`src/rtl/spi_shift_engine_if.sv`:
```
// Bus bundle between spi_shift_engine and its controller, clock divider and SPI slave.
interface spi_shift_engine_if;
    logic [7:0] i_data;
    logic       i_load;
    logic       o_div_start_n;
    logic       i_sclk;
    logic       i_div_idle;
    logic       i_miso;
    logic       o_mosi;
    logic       o_cs_n;
    logic [7:0] o_data;
    logic       o_valid;
    logic       o_busy;

    // Engine side of the bus.
    modport slave (
        input  i_data, i_load, i_sclk, i_div_idle, i_miso,
        output o_div_start_n, o_mosi, o_cs_n, o_data, o_valid, o_busy
    );

    // Controller / environment side of the bus.
    modport master (
        output i_data, i_load, i_sclk, i_div_idle, i_miso,
        input  o_div_start_n, o_mosi, o_cs_n, o_data, o_valid, o_busy
    );
endinterface

```
`src/rtl/spi_shift_engine.sv`:
```
// SPI mode-0 byte shift engine: frames one byte under chip select, starts an
// external clock divider, shifts on detected SCLK edges and reports the
// received byte with a one-cycle valid pulse.
module spi_shift_engine #(
    parameter int unsigned CS_LEAD   = 2,
    parameter int unsigned CS_LAG    = 2,
    parameter bit          MSB_FIRST = 1'b1
) (
    input  logic           i_clk,
    input  logic           i_rst,
    spi_shift_engine_if.slave io_bus
);

    typedef enum logic [2:0] {
        S_IDLE,
        S_LEAD,
        S_START,
        S_XFER,
        S_LAG,
        S_DONE
    } state_t;

    localparam logic [3:0] LEAD_LAST = 4'(CS_LEAD - 1);
    localparam logic [3:0] LAG_LAST  = 4'(CS_LAG - 1);

    state_t     r_state;
    logic       r_sclk_q;
    logic [7:0] r_tx;
    logic [7:0] r_rx;
    logic [3:0] r_bit_cnt;
    logic [3:0] r_wait;
    logic       r_cs_n;
    logic       r_div_start_n;
    logic [7:0] r_data;
    logic       r_valid;
    logic       r_busy;

    logic       w_rise;
    logic       w_fall;
    logic [7:0] w_tx_shift;
    logic [7:0] w_rx_shift;

    // Edge detection on the divided clock and next-value shift patterns.
    always_comb begin
        w_rise     = io_bus.i_sclk & ~r_sclk_q;
        w_fall     = ~io_bus.i_sclk & r_sclk_q;
        w_tx_shift = MSB_FIRST ? {r_tx[6:0], 1'b0} : {1'b0, r_tx[7:1]};
        w_rx_shift = MSB_FIRST ? {r_rx[6:0], io_bus.i_miso} : {io_bus.i_miso, r_rx[7:1]};
    end

    // Frame sequencer; MOSI is taken straight from the tx register's outgoing
    // bit so it only moves when tx is loaded or shifted on a detected fall.
    always_ff @(posedge i_clk) begin
        if (i_rst) begin
            r_state       <= S_IDLE;
            r_sclk_q      <= 1'b0;
            r_tx          <= '0;
            r_rx          <= '0;
            r_bit_cnt     <= '0;
            r_wait        <= '0;
            r_cs_n        <= 1'b1;
            r_div_start_n <= 1'b1;
            r_data        <= '0;
            r_valid       <= 1'b0;
            r_busy        <= 1'b0;
        end else begin
            r_sclk_q <= io_bus.i_sclk;
            r_valid  <= 1'b0;
            case (r_state)
                S_IDLE: begin
                    r_cs_n        <= 1'b1;
                    r_div_start_n <= 1'b1;
                    if (io_bus.i_load) begin
                        r_tx      <= io_bus.i_data;
                        r_rx      <= '0;
                        r_bit_cnt <= '0;
                        r_wait    <= '0;
                        r_cs_n    <= 1'b0;
                        r_busy    <= 1'b1;
                        r_state   <= S_LEAD;
                    end
                end
                S_LEAD: begin
                    if (r_wait == LEAD_LAST) begin
                        r_div_start_n <= 1'b0;
                        r_state       <= S_START;
                    end else begin
                        r_wait <= r_wait + 4'd1;
                    end
                end
                S_START: begin
                    r_div_start_n <= 1'b1;
                    r_state       <= S_XFER;
                end
                S_XFER: begin
                    if (w_rise && (r_bit_cnt < 4'd8)) begin
                        r_rx      <= w_rx_shift;
                        r_bit_cnt <= r_bit_cnt + 4'd1;
                    end
                    if (w_fall && (r_bit_cnt < 4'd8)) begin
                        r_tx <= w_tx_shift;
                    end
                    // Divider idle is only trusted once all eight bits are in,
                    // which hides its start-up idle latency.
                    if ((r_bit_cnt == 4'd8) && io_bus.i_div_idle) begin
                        r_wait  <= '0;
                        r_state <= S_LAG;
                    end
                end
                S_LAG: begin
                    if (r_wait == LAG_LAST) begin
                        r_cs_n  <= 1'b1;
                        r_data  <= r_rx;
                        r_valid <= 1'b1;
                        r_state <= S_DONE;
                    end else begin
                        r_wait <= r_wait + 4'd1;
                    end
                end
                S_DONE: begin
                    r_busy  <= 1'b0;
                    r_state <= S_IDLE;
                end
                default: begin
                    r_state <= S_IDLE;
                end
            endcase
        end
    end

    assign io_bus.o_div_start_n = r_div_start_n;
    assign io_bus.o_mosi        = MSB_FIRST ? r_tx[7] : r_tx[0];
    assign io_bus.o_cs_n        = r_cs_n;
    assign io_bus.o_data        = r_data;
    assign io_bus.o_valid       = r_valid;
    assign io_bus.o_busy        = r_busy;

endmodule

```
`src/flat_wrapper.sv`:
```
// flat-port wrapper written by rule: the top's interface ports become plain ports
module spi_shift_engine_flat 
#(
    parameter int unsigned CS_LEAD   = 2,
    parameter int unsigned CS_LAG    = 2,
    parameter bit          MSB_FIRST = 1'b1
)
  (i_clk, i_rst, io_bus_i_data, io_bus_i_load, io_bus_i_sclk, io_bus_i_div_idle, io_bus_i_miso, io_bus_o_div_start_n, io_bus_o_mosi, io_bus_o_cs_n, io_bus_o_data, io_bus_o_valid, io_bus_o_busy);
  spi_shift_engine_if io_bus_i ();
  input  logic i_clk;
  input  logic i_rst;
  input wire logic [$bits(io_bus_i.i_data)-1:0] io_bus_i_data;
  input wire logic [$bits(io_bus_i.i_load)-1:0] io_bus_i_load;
  input wire logic [$bits(io_bus_i.i_sclk)-1:0] io_bus_i_sclk;
  input wire logic [$bits(io_bus_i.i_div_idle)-1:0] io_bus_i_div_idle;
  input wire logic [$bits(io_bus_i.i_miso)-1:0] io_bus_i_miso;
  output wire logic [$bits(io_bus_i.o_div_start_n)-1:0] io_bus_o_div_start_n;
  output wire logic [$bits(io_bus_i.o_mosi)-1:0] io_bus_o_mosi;
  output wire logic [$bits(io_bus_i.o_cs_n)-1:0] io_bus_o_cs_n;
  output wire logic [$bits(io_bus_i.o_data)-1:0] io_bus_o_data;
  output wire logic [$bits(io_bus_i.o_valid)-1:0] io_bus_o_valid;
  output wire logic [$bits(io_bus_i.o_busy)-1:0] io_bus_o_busy;
  assign io_bus_i.i_data = io_bus_i_data;
  assign io_bus_i.i_load = io_bus_i_load;
  assign io_bus_i.i_sclk = io_bus_i_sclk;
  assign io_bus_i.i_div_idle = io_bus_i_div_idle;
  assign io_bus_i.i_miso = io_bus_i_miso;
  assign io_bus_o_div_start_n = io_bus_i.o_div_start_n;
  assign io_bus_o_mosi = io_bus_i.o_mosi;
  assign io_bus_o_cs_n = io_bus_i.o_cs_n;
  assign io_bus_o_data = io_bus_i.o_data;
  assign io_bus_o_valid = io_bus_i.o_valid;
  assign io_bus_o_busy = io_bus_i.o_busy;
  spi_shift_engine #(.CS_LEAD(CS_LEAD), .CS_LAG(CS_LAG), .MSB_FIRST(MSB_FIRST)) u_core (.i_clk(i_clk), .i_rst(i_rst), .io_bus(io_bus_i));
endmodule
```
`config.mk`:
```
export PLATFORM = asap7
export DESIGN_NAME = spi_shift_engine_flat
export DESIGN_NICKNAME = d
export VERILOG_FILES = /design/src/rtl/spi_shift_engine_if.sv /design/src/rtl/spi_shift_engine.sv /design/src/flat_wrapper.sv
export SDC_FILE = /design/constraint.sdc
export NUM_CORES = 1
export LEC_CHECK = 0
export ABC_CLOCK_PERIOD_IN_PS = 490
export BUFFER_PORTS_ARGS = -buffer_cell BUFx2_ASAP7_75t_R
export CELL_PAD_IN_SITES_DETAIL_PLACEMENT = 0
export CELL_PAD_IN_SITES_GLOBAL_PLACEMENT = 2
export CORE_MARGIN = 1.2
export CORE_UTILIZATION = 40
export CORNER = TC
export DETAILED_ROUTE_END_ITERATION = 7
export MAX_ROUTING_LAYER = M5
export PLACE_DENSITY = 0.93
export SYNTH_ARGS = -nofsm -noshare
export SYNTH_HDL_FRONTEND = slang
export SYNTH_SLANG_ARGS = --single-unit
```
`constraint.sdc`:
```
# times in ps, capacitances in fF
create_clock -name i_clk -period 490 [get_ports i_clk]
set_input_delay 147 -clock i_clk [delete_from_list [all_inputs] [get_ports i_clk]]
set_output_delay 147 -clock i_clk [all_outputs]
set_load 1 [all_outputs]
```
# Word level (Yosys, flattened, before mapping)

Cells that the tools add are included.

Register bits: 40
Bits of input ports: 14
Output and inout bits: 13

$add $sub $neg: 2
$lt $le $gt $ge: 1
Eq/ne operators: 14
Multiplexer cells: 25
Bitwise operators: 5
Reduce and logical (&&, ||, !) cells: 20

Operator list:

| operator            | count |
|---|---|
| $mux 8              | 4 |
| $pmux 8 s2          | 2 |
| $mux 4              | 4 |
| $pmux 3 s5          | 1 |
| $mux 3              | 4 |
| $pmux 4 s3          | 1 |
| $ne 2x1->1 const B  | 5 |
| $add 4x1->4 const B | 2 |
| $pmux 4 s2          | 1 |
| $reduce_and 2->1    | 4 |
| $reduce_and 4->1    | 2 |
| $reduce_bool 2->1   | 4 |
| $eq 3x2->1 const B  | 2 |
| $eq 3x3->1 const B  | 2 |
| $pmux 1 s2          | 3 |
| $reduce_and 3->1    | 2 |
| $reduce_or 2->1     | 3 |
| $mux 1              | 5 |
| $eq 4x1->1 const B  | 1 |
| $eq 4x4->1 const B  | 1 |
| $lt 4x4->1 const B  | 1 |
| $ne 2x2->1 const B  | 2 |
| $eq 3x1->1 const B  | 1 |
| $logic_and 1x1->1   | 3 |
| other kinds (4)     | 7 |

# Depth between registers and ports, before layout

Gate-level depths: netlist (run 1).

Word-level depth: 5
Mapped depth: 8

# Worst setup path after synthesis (run 1)

OpenSTA, ideal clock, no wires.

Path kind: input port to flip-flop
Start point: in io_bus_i_load
End point: reg u_core.r_tx[4]
Library setup time: 20.1 ps
Arrival time: 299.5 ps
Required time: 469.9 ps
Setup slack: 170.4 ps
Stages on the path: 7
Cell sequence: AND4x1 INVx1 OA21x2 BUFx6f BUFx6f NAND2x1 OA211x2

Cells in the longest elaborated chain, start to end: 2

RTL lines:

| element                    | RTL line                | RTL |
|---|---|---|
| start, declared            | flat_wrapper.sv:13      | `input wire logic [$bits(io_bus_i.i_load)-1:0] io_bus_i_load;` |
| $ne 2x2->1 (no line)       | --                      |  |
| $reduce_and 3->1 (no line) | --                      |  |
| end signal, assigned       | spi_shift_engine.sv:74  | `r_tx <= io_bus.i_data;` |
| end signal, assigned       | spi_shift_engine.sv:101 | `r_tx <= w_tx_shift;` |
| end, declared              | spi_shift_engine.sv:28  | `logic [7:0] r_tx;` |

Every way passes these cells.
A chain may end at the register's enable or synchronous reset.

# Worst setup path in the final report (run 1)

Start point: reg u_core.r_state[2]
End point: reg u_core.r_tx[3]

Cells in the longest elaborated chain, start to end: 3
Elaborated cells on any way between the ends: 7
Those cells by class: eq/ne: 3; mux: 1; reduce/logical: 3

RTL lines:

| element                                       | RTL line               | RTL |
|---|---|---|
| start, declared                               | spi_shift_engine.sv:26 | `state_t r_state;` |
| start signal, assigned                        | spi_shift_engine.sv:55 | `r_state <= S_IDLE;` |
| start signal, assigned                        | spi_shift_engine.sv:80 | `r_state <= S_LEAD;` |
| start signal, assigned                        | spi_shift_engine.sv:86 | `r_state <= S_START;` |
| $eq 3x2->1 or $logic_not 3->1 (tied branches) | spi_shift_engine.sv:69 | `case (r_state)` |
| $ne 2x1->1 (no line) (tied with other cells)  | --                     |  |
| $reduce_and 3->1 (no line)                    | --                     |  |

Several ways; a longest one is shown, not always the timed one.

==> results.json, run 1 <==
{
  "cp_data_required_time_ps": 535,
  "drtIter0Drc": 93,
  "grt_max_degree": 29,
  "hold-path-endpoint": "u_core.r_bit_cnt[3]",
  "worst_clock_skew_ps": 5.76,
  "post-cts-setup-buffers": 0,
  "route.vias.total": 1952,
  "reg2reg_from": "u_core.r_state[2]",
  "slew_headroom": 0.481,
  "dp.cells": 302,
  "cts_inserted_buffers": 5,
  "irDropWorstVdd_v": 0.00219,
  "critical_path_arrival_ps": 376,
  "drc": 0,
  "clk_latency_ps": 55,
  "core_area_um2": 68.2,
  "synth_top_area_share": 0.406,
  "die-height_um": 10.9,
  "antenna_cells": 0,
  "synth_seq_cells": 40,
  "syn-num-nets": 244,
  "timing.reg2reg.setup_slack_ps": 159,
  "hpwl_um": 336,
  "critPathSlowestCell": "DFFHQNx1",
  "post-route-min-period_ps": 331,
  "fillCellCount": 394,
  "hold_path_depth": 1,
  "cts_resized": 0,
  "ff2ff_path_depth": 5,
  "fmax_mhz": 3020,
  "critPathMaxStageDelay_ps": 117,
  "setup_viol": 0,
  "drv_cap": 0,
  "die_area_um2": 118,
  "port_buffers": 26,
  "synthTopCellsByArea": "DFFHQNx1, OA211x2, OA21x2",
  "synth_top_area_cell": "DFFHQNx1",
  "htreeDepth": 2,
  "grt_overflow": 0,
  "grt.total_usage": 0.0671,
  "syn_to_final_growth_pct": 11.5,
  "start_kind": "register",
  "grt_pass1_vias": 1811,
  "final_antenna_net_count": 0,
  "final_cell_count_no_fill": 310,
  "yosysSeqAreaShare": 0.406,
  "r2r-end": "u_core.r_tx[3]",
  "worst-path-max-fanout": 16,
  "powerDensity_nw_per_um2": 9730,
  "end_kind": "register",
  "ios": 27,
  "clk_transition_reported_paths_ps": 41,
  "gp_congestion": 0.564,
  "nNetsFinal": 263,
  "ys_types": 30,
  "synth_area_per_cell_um2": 0.125,
  "min-delay-start": "u_core.r_bit_cnt[3]",
  "worst_pin_slew_ps": 166,
  "multiInputGateArea_um2": 14.1,
  "fp-row-count": 30,
  "vias_per_cell": 6.30,
  "rsz0062_at_grt": "false",
  "status": "complete, no violations",
  "wl_per_cell_um": 1.58,
  "initial_core_util": 0.421,
  "totalWireLength_um": 490,
  "ctsHoldBuffers": 0,
  "dr.pass1.iters": 3,
  "netlist_area_um2": 28.7,
  "period_share": 0.675,
  "slew_viol_final": 0,
  "tns_ps": 0,
  "cts_root_buffer": "BUFx2",
  "yosysWarnings": 1,
  "min_path_type": "reg2reg",
  "regArea_um2": 11.7,
  "tritoncts": "done",
  "finalHoldViolations": 0,
  "syn-instance-count": 230,
  "power_mw": 0.311,
  "p_leak_nw": 28.4,
  "grt_pass1_wl_um": 817,
  "crit_chain": "AND4x1, INVx1, OA21x2, NAND2x1, OA211x2",
  "drive_gt1_frac": 0.344,
  "clk_path_buf_depth": 2,
  "cts_sinks": 40,
  "die_w_um": 10.9,
  "path_class": "reg2reg"
}
[worst max path at each step]
stage	startpoint	end	slack [ps]	cells after the start
2_1_floorplan	io_bus_i_load	u_core.r_tx[4]	170	7
4_1_cts	u_core.r_state[2]	u_core.r_tx[5]	157	5
5_1_grt	u_core.r_state[2]	u_core.r_tx[5]	142	5
3_5_place_dp	io_bus_i_load	u_core.r_tx[5]	117	6
3_3_place_gp	io_bus_i_load	u_core.r_tx[4]	118	6
6_report	u_core.r_state[2]	u_core.r_tx[3]	159	5
[cell usage after synthesis]
library cell  number
AO221x1            1
OR5x1              1
AO21x1            19
INVx1             36
OR4x1              2
BUFx6f             4
BUFx2              8
AOI211x1           1
AND2x2             6
AO22x1             1
AND5x1             1
OR3x1             15
AND5x2             1
BUFx3              2
NOR2x1            17
INVx2              1
AO32x1             2
DFFHQNx1          40
OA211x2           20
AND3x1             8
AOI21x1            3
NOR2x2             2
OR2x2              2
OAI21x1            3
NAND2x1           11
AND4x1             2
NAND2x2            1
NAND3x1            1
OA21x2            18
XOR2x2             1
[flip-flops by register name, summed over array words and instances, names as in the netlist]
register,flops
u_core.r_tx,8
u_core.r_wait,4
u_core.r_sclk_q,1
u_core.r_rx,8
u_core.r_state,3
u_core.io_bus.o_div_start_n,1
u_core.io_bus.o_cs_n,1
u_core.r_bit_cnt,4
u_core.io_bus.o_data,8
u_core.io_bus.o_busy,1
u_core.io_bus.o_valid,1
[kinds of logic (layout without fill, tap and decap cells)]
kind of cell	count (synthesis)	count (layout)	synth area share
simple gates	70	70	0.233
xor+xnor	1	1	0.00559
flops	40	40	0.406
buf+inv	51	71	0.104
compound gates	68	68	0.251
[stage by stage]
stage	worst slack, ps	hold slack, ps	cell area [um^2]	util
2_1_floorplan	170	60.1	28.7	-
3_3_place_gp	118	65.3	31.0	0.454
3_5_place_dp	117	66.1	31.0	0.454
4_1_cts	157	65.5	32.0	0.469
5_1_grt	142	69.8	32.0	0.469
6_report	159	65.2	32.0	0.469
[metal layers]
metal / global-route usage / wire, um / up-vias
M7: - / 0 / -
M6: - / 0 / 0
M5: 0.0213 / 18 / 0
M4: 0.0183 / 28 / 19
M3: 0.0943 / 220 / 77
M2: 0.119 / 221 / 1043
M1: - / - / 813
[layout make-up]
type	instances	share of cell area
well taps	60	0.0547
clock buffers	6	0.0251
multi-input cells	139	0.440
flip-flops and latches	40	0.364
clock inverters	2	0.00592
repair buffers	26	0.0592
inverters	37	0.0510
[worst max-delay path: cells and delay by family (launching register included)]
| family | cells | cell delay [ps] |
|---|---|---|
| AOI/OAI and AO/OA | 2 | 71 |
| buffers and inverters | 1 | 24 |
| DFF | 1 | 117 |
| and+or+nand+nor | 2 | 105 |
[report_power, final]
group          switching, mW  internal (mW)
Combinational         0.0565         0.0507
Clock                 0.0363         0.0329
Sequential            0.0171          0.118
[layout by cell type (no fill, tap or decap), drive strengths merged]
master and count:
AO22 1, BUF 32, OAI21 3, AO21 19, NAND2 12, NAND3 1
AND5 2, AND2 6, NOR2 19, OA211 20, AOI21 3, INV 39
OR5 1, OR4 2, AND3 8, AO32 2, OR2 2, AO221 1
OR3 15, AOI211 1, DFFHQN 40, OA21 18, XOR2 1, AND4 2
Power figures use the tool's default switching activity.
==> run 2, diff against run 1 <==
--- a/config.mk
+++ b/config.mk
@@ -5,16 +5,17 @@
 export SDC_FILE = /design/constraint.sdc
 export NUM_CORES = 1
 export LEC_CHECK = 0
-export ABC_CLOCK_PERIOD_IN_PS = 490
+export ABC_AREA = 1
+export ABC_CLOCK_PERIOD_IN_PS = 340
 export BUFFER_PORTS_ARGS = -buffer_cell BUFx2_ASAP7_75t_R
 export CELL_PAD_IN_SITES_DETAIL_PLACEMENT = 0
 export CELL_PAD_IN_SITES_GLOBAL_PLACEMENT = 2
 export CORE_MARGIN = 1.2
-export CORE_UTILIZATION = 40
+export CORE_UTILIZATION = 39
 export CORNER = TC
 export DETAILED_ROUTE_END_ITERATION = 7
 export MAX_ROUTING_LAYER = M5
-export PLACE_DENSITY = 0.93
+export PLACE_DENSITY = 0.9
 export SYNTH_ARGS = -nofsm -noshare
 export SYNTH_HDL_FRONTEND = slang
 export SYNTH_SLANG_ARGS = --single-unit
==> constraint.sdc (replaced) <==
# times in ps, capacitances in fF
create_clock -name i_clk -period 340 [get_ports i_clk]
set_input_delay 102 -clock i_clk [delete_from_list [all_inputs] [get_ports i_clk]]
set_output_delay 102 -clock i_clk [all_outputs]
set_load 1 [all_outputs]
==> results.json, run 2 <==
{
  "status": "complete, no violations",
  "dr.pass1.iters": 4,
  "min-delay-start": "u_core.io_bus.o_data[4]",
  "place_ws_ps": 45.4,
  "synthArstFlopShare": 0,
  "critical_path_arrival_ps": 342,
  "fp-row-count": 33,
  "initial_core_util": 0.407,
  "yosysWarnings": 1,
  "final_antenna_net_count": 0,
  "synth_common_cells": "INVx1, DFFHQNx1, OAI21x1, NOR2x1, AOI21x1",
  "totalWireLength_um": 532,
  "end_kind": "register",
  "drtIter0Drc": 37,
  "drv_cap": 0,
  "final_cell_mix": "INVx1, DFFHQNx1, BUFx2",
  "critPathMaxStageDelay_ps": 95,
  "setup_viol": 0,
  "worst-path-max-fanout": 12,
  "die-height_um": 11.6,
  "post-route-min-period_ps": 299,
  "final_cell_count_no_fill": 352,
  "grt_pass1_vias": 1945,
  "comb_power_share": 0.421,
  "die_w_um": 11.6,
  "tns_ps": 0,
  "syn_to_final_growth_pct": 11.9,
  "post-synth-top-count-cell": "INVx1",
  "gp_congestion": 0.605,
  "ctsHoldBuffers": 0,
  "irDropWorstVdd_v": 0.00240,
  "period_share": 0.880,
  "reg2reg_from": "u_core.r_state[0]",
  "internal_power_mw": 0.274,
  "yosys.area_share.simple": 0.265,
  "yosysSeqAreaShare": 0.352,
  "p_leak_nw": 30.8,
  "antenna_cells": 0,
  "setup_slack_ps": 40.9,
  "rsz0062_at_grt": "false",
  "vias_per_cell": 5.71,
  "core_area_um2": 81.3,
  "grt_max_degree": 21,
  "clk_latency_ps": 56,
  "cp_top_family": "simple AND/OR/NAND/NOR gates",
  "min_path_type": "reg2reg",
  "timing.reg2reg.setup_slack_ps": 41,
  "startpoint": "u_core.r_state[0]",
  "htreeDepth": 2,
  "ios": 27,
  "start_kind": "register",
  "syn-instance-count": 258,
  "hold_path_depth": 2,
  "cp_common_cell": "NAND2x2",
  "synthAdderAreaFrac": 0,
  "route.vias.total": 2010,
  "wl_per_cell_um": 1.51,
  "cts_root_buffer": "BUFx2",
  "crit_buf_inv": 1,
  "netlist_area_um2": 33.1,
  "swShare": 0.433,
  "slew_headroom": 0.674,
  "finalHoldViolations": 0,
  "ys_types": 26,
  "placement.cell_area_um2": 36.1,
  "slew_viol_final": 0,
  "fin_area_um2": 37.0,
  "final_common_cell": "INVx1",
  "drc": 0,
  "wl_m2_um": 246,
  "cp_data_required_time_ps": 383,
  "synth_flop_cell": "DFFHQNx1",
  "drive_gt1_frac": 0.269,
  "cts_sinks": 40,
  "switchingPower_mw": 0.210,
  "hpwl_um": 405,
  "synthTopCellsByArea": "DFFHQNx1, OAI21x1, AOI21x1",
  "cts_resized": 0,
  "cts_inserted_buffers": 5,
  "p_clk_frac": 0.205,
  "nNetsFinal": 299,
  "synth_seq_cells": 40,
  "dp.cells": 344,
  "critPathSlowestCell": "DFFHQNx1",
  "grt_overflow": 0,
  "post-cts-setup-buffers": 0,
  "clk_path_buf_depth": 2,
  "worst_pin_slew_ps": 104,
  "synth_area_per_cell_um2": 0.128,
  "ff2ff_path_depth": 7,
  "synth_top_area_share": 0.352,
  "die_area_um2": 135,
  "wl_m4_um": 25,
  "worst_clock_skew_ps": 5.82,
  "synth_compound_area_frac": 0.270,
  "port_buffers": 26,
  "path_class": "reg2reg",
  "pwr-share-seq": 0.373,
  "crit_chain": "INVx4, NAND2x2, NOR2x2, NAND2x2, NAND2x2, AO21x1, NOR2x1",
  "tritoncts": "done",
  "r2r-end": "u_core.r_bit_cnt[2]",
  "yosys.area_share.xor_xnor": 0.00969,
  "grt.total_usage": 0.0656,
  "grt_pass1_wl_um": 900,
  "crit_cells": 7,
  "syn-num-nets": 272,
  "wl_m3_um": 242,
  "synth_comb_area_leader": "compound AO/OA/AOI/OAI gates",
  "clk_transition_reported_paths_ps": 42,
  "synth_top_area_cell": "DFFHQNx1",
  "hold-path-endpoint": "u_core.io_bus.o_data[4]",
  "fmax_mhz": 3340,
  "powerDensity_nw_per_um2": 13100
}
run 2: changes by cell type in the layout (fill, tap and decap cells not counted), sizes merged, moves of 7 or more:
| cell | previous run | this run |
|---|---|---|
| OA21 | 18 | 8 |
| NOR2 | 19 | 29 |
| AOI21 | 3 | 24 |
| OA211 | 20 | 0 |
| INV | 39 | 49 |
| OR3 | 15 | 4 |
| NAND2 | 12 | 27 |
| OAI21 | 3 | 29 |
| AO21 | 19 | 7 |
| NAND3 | 1 | 10 |
| AO22 | 1 | 8 |
run 2: worst max path at each step:
| stage | to | slack (ps) |
|---|---|---|
| finish | u_core.r_bit_cnt[2] | 41 |
| global route | u_core.r_bit_cnt[2] | 30 |
| floorplan | u_core.r_tx[1] | 94 |
| CTS | u_core.r_bit_cnt[2] | 40 |
| detailed placement | u_core.r_bit_cnt[2] | 45 |
| global placement | u_core.r_bit_cnt[2] | 49 |
run 2: worst reg2reg max path: cells and delay by family (launching register included):
kind | cells | stage delay, ps
DFF | 1 | 95
and+or+nand+nor | 5 | 139
AOI/OAI and AO/OA | 1 | 35
buffers and inverters | 1 | 18
run 2: per-layer routing:
layer	GRT usage	vias to the layer above	part of all wire
M3	0.0927	60	0.45
M7	-	-	0
M6	-	0	0
M1	-	878	-
M2	0.121	1054	0.46
M4	0.0147	18	0.047
M5	0.0185	0	0.036
run 2: cell type report:
| cell class | count | area, um^2 |
|---|---|---|
| fillers | 425 | 44.3 |
| multi-input cells | 161 | 18.0 |
| flip-flops and latches | 40 | 11.7 |
| repair buffers | 30 | 2.25 |
| inverters | 47 | 2.22 |
| well taps | 66 | 1.92 |
| clock buffers | 6 | 0.802 |
| clock inverters | 2 | 0.190 |
run 2: cells by family (layout without fill, tap and decap cells):
logic type,count (synthesis),in the layout
and+or+nand+nor,82,82
AOI/OAI and AO/OA,77,77
buffers and inverters,57,85
DFF,40,40
xor gates and xnor gates,2,2
run 2: power by group through the flow:
| stage | registers, mW | clock network [mW] | logic, mW |
|---|---|---|---|
| final | 0.181 | 0.0993 | 0.204 |
| after detailed placement | 0.187 | 0 | 0.204 |
| after floorplan | 0.183 | 0 | 0.195 |
| after CTS | 0.181 | 0.102 | 0.205 |
| after global routing | 0.182 | 0.106 | 0.215 |
| after global placement | 0.187 | 0 | 0.204 |
run 2: metrics by stage:
step | hold slack [ps] | power, mW | util
2_1_floorplan | 62.6 | 0.378 | -
3_3_place_gp | 63.1 | 0.392 | 0.443
3_5_place_dp | 63.1 | 0.392 | 0.443
4_1_cts | 61.6 | 0.487 | 0.456
5_1_grt | 59.7 | 0.503 | 0.456
6_report | 61.1 | 0.484 | 0.456
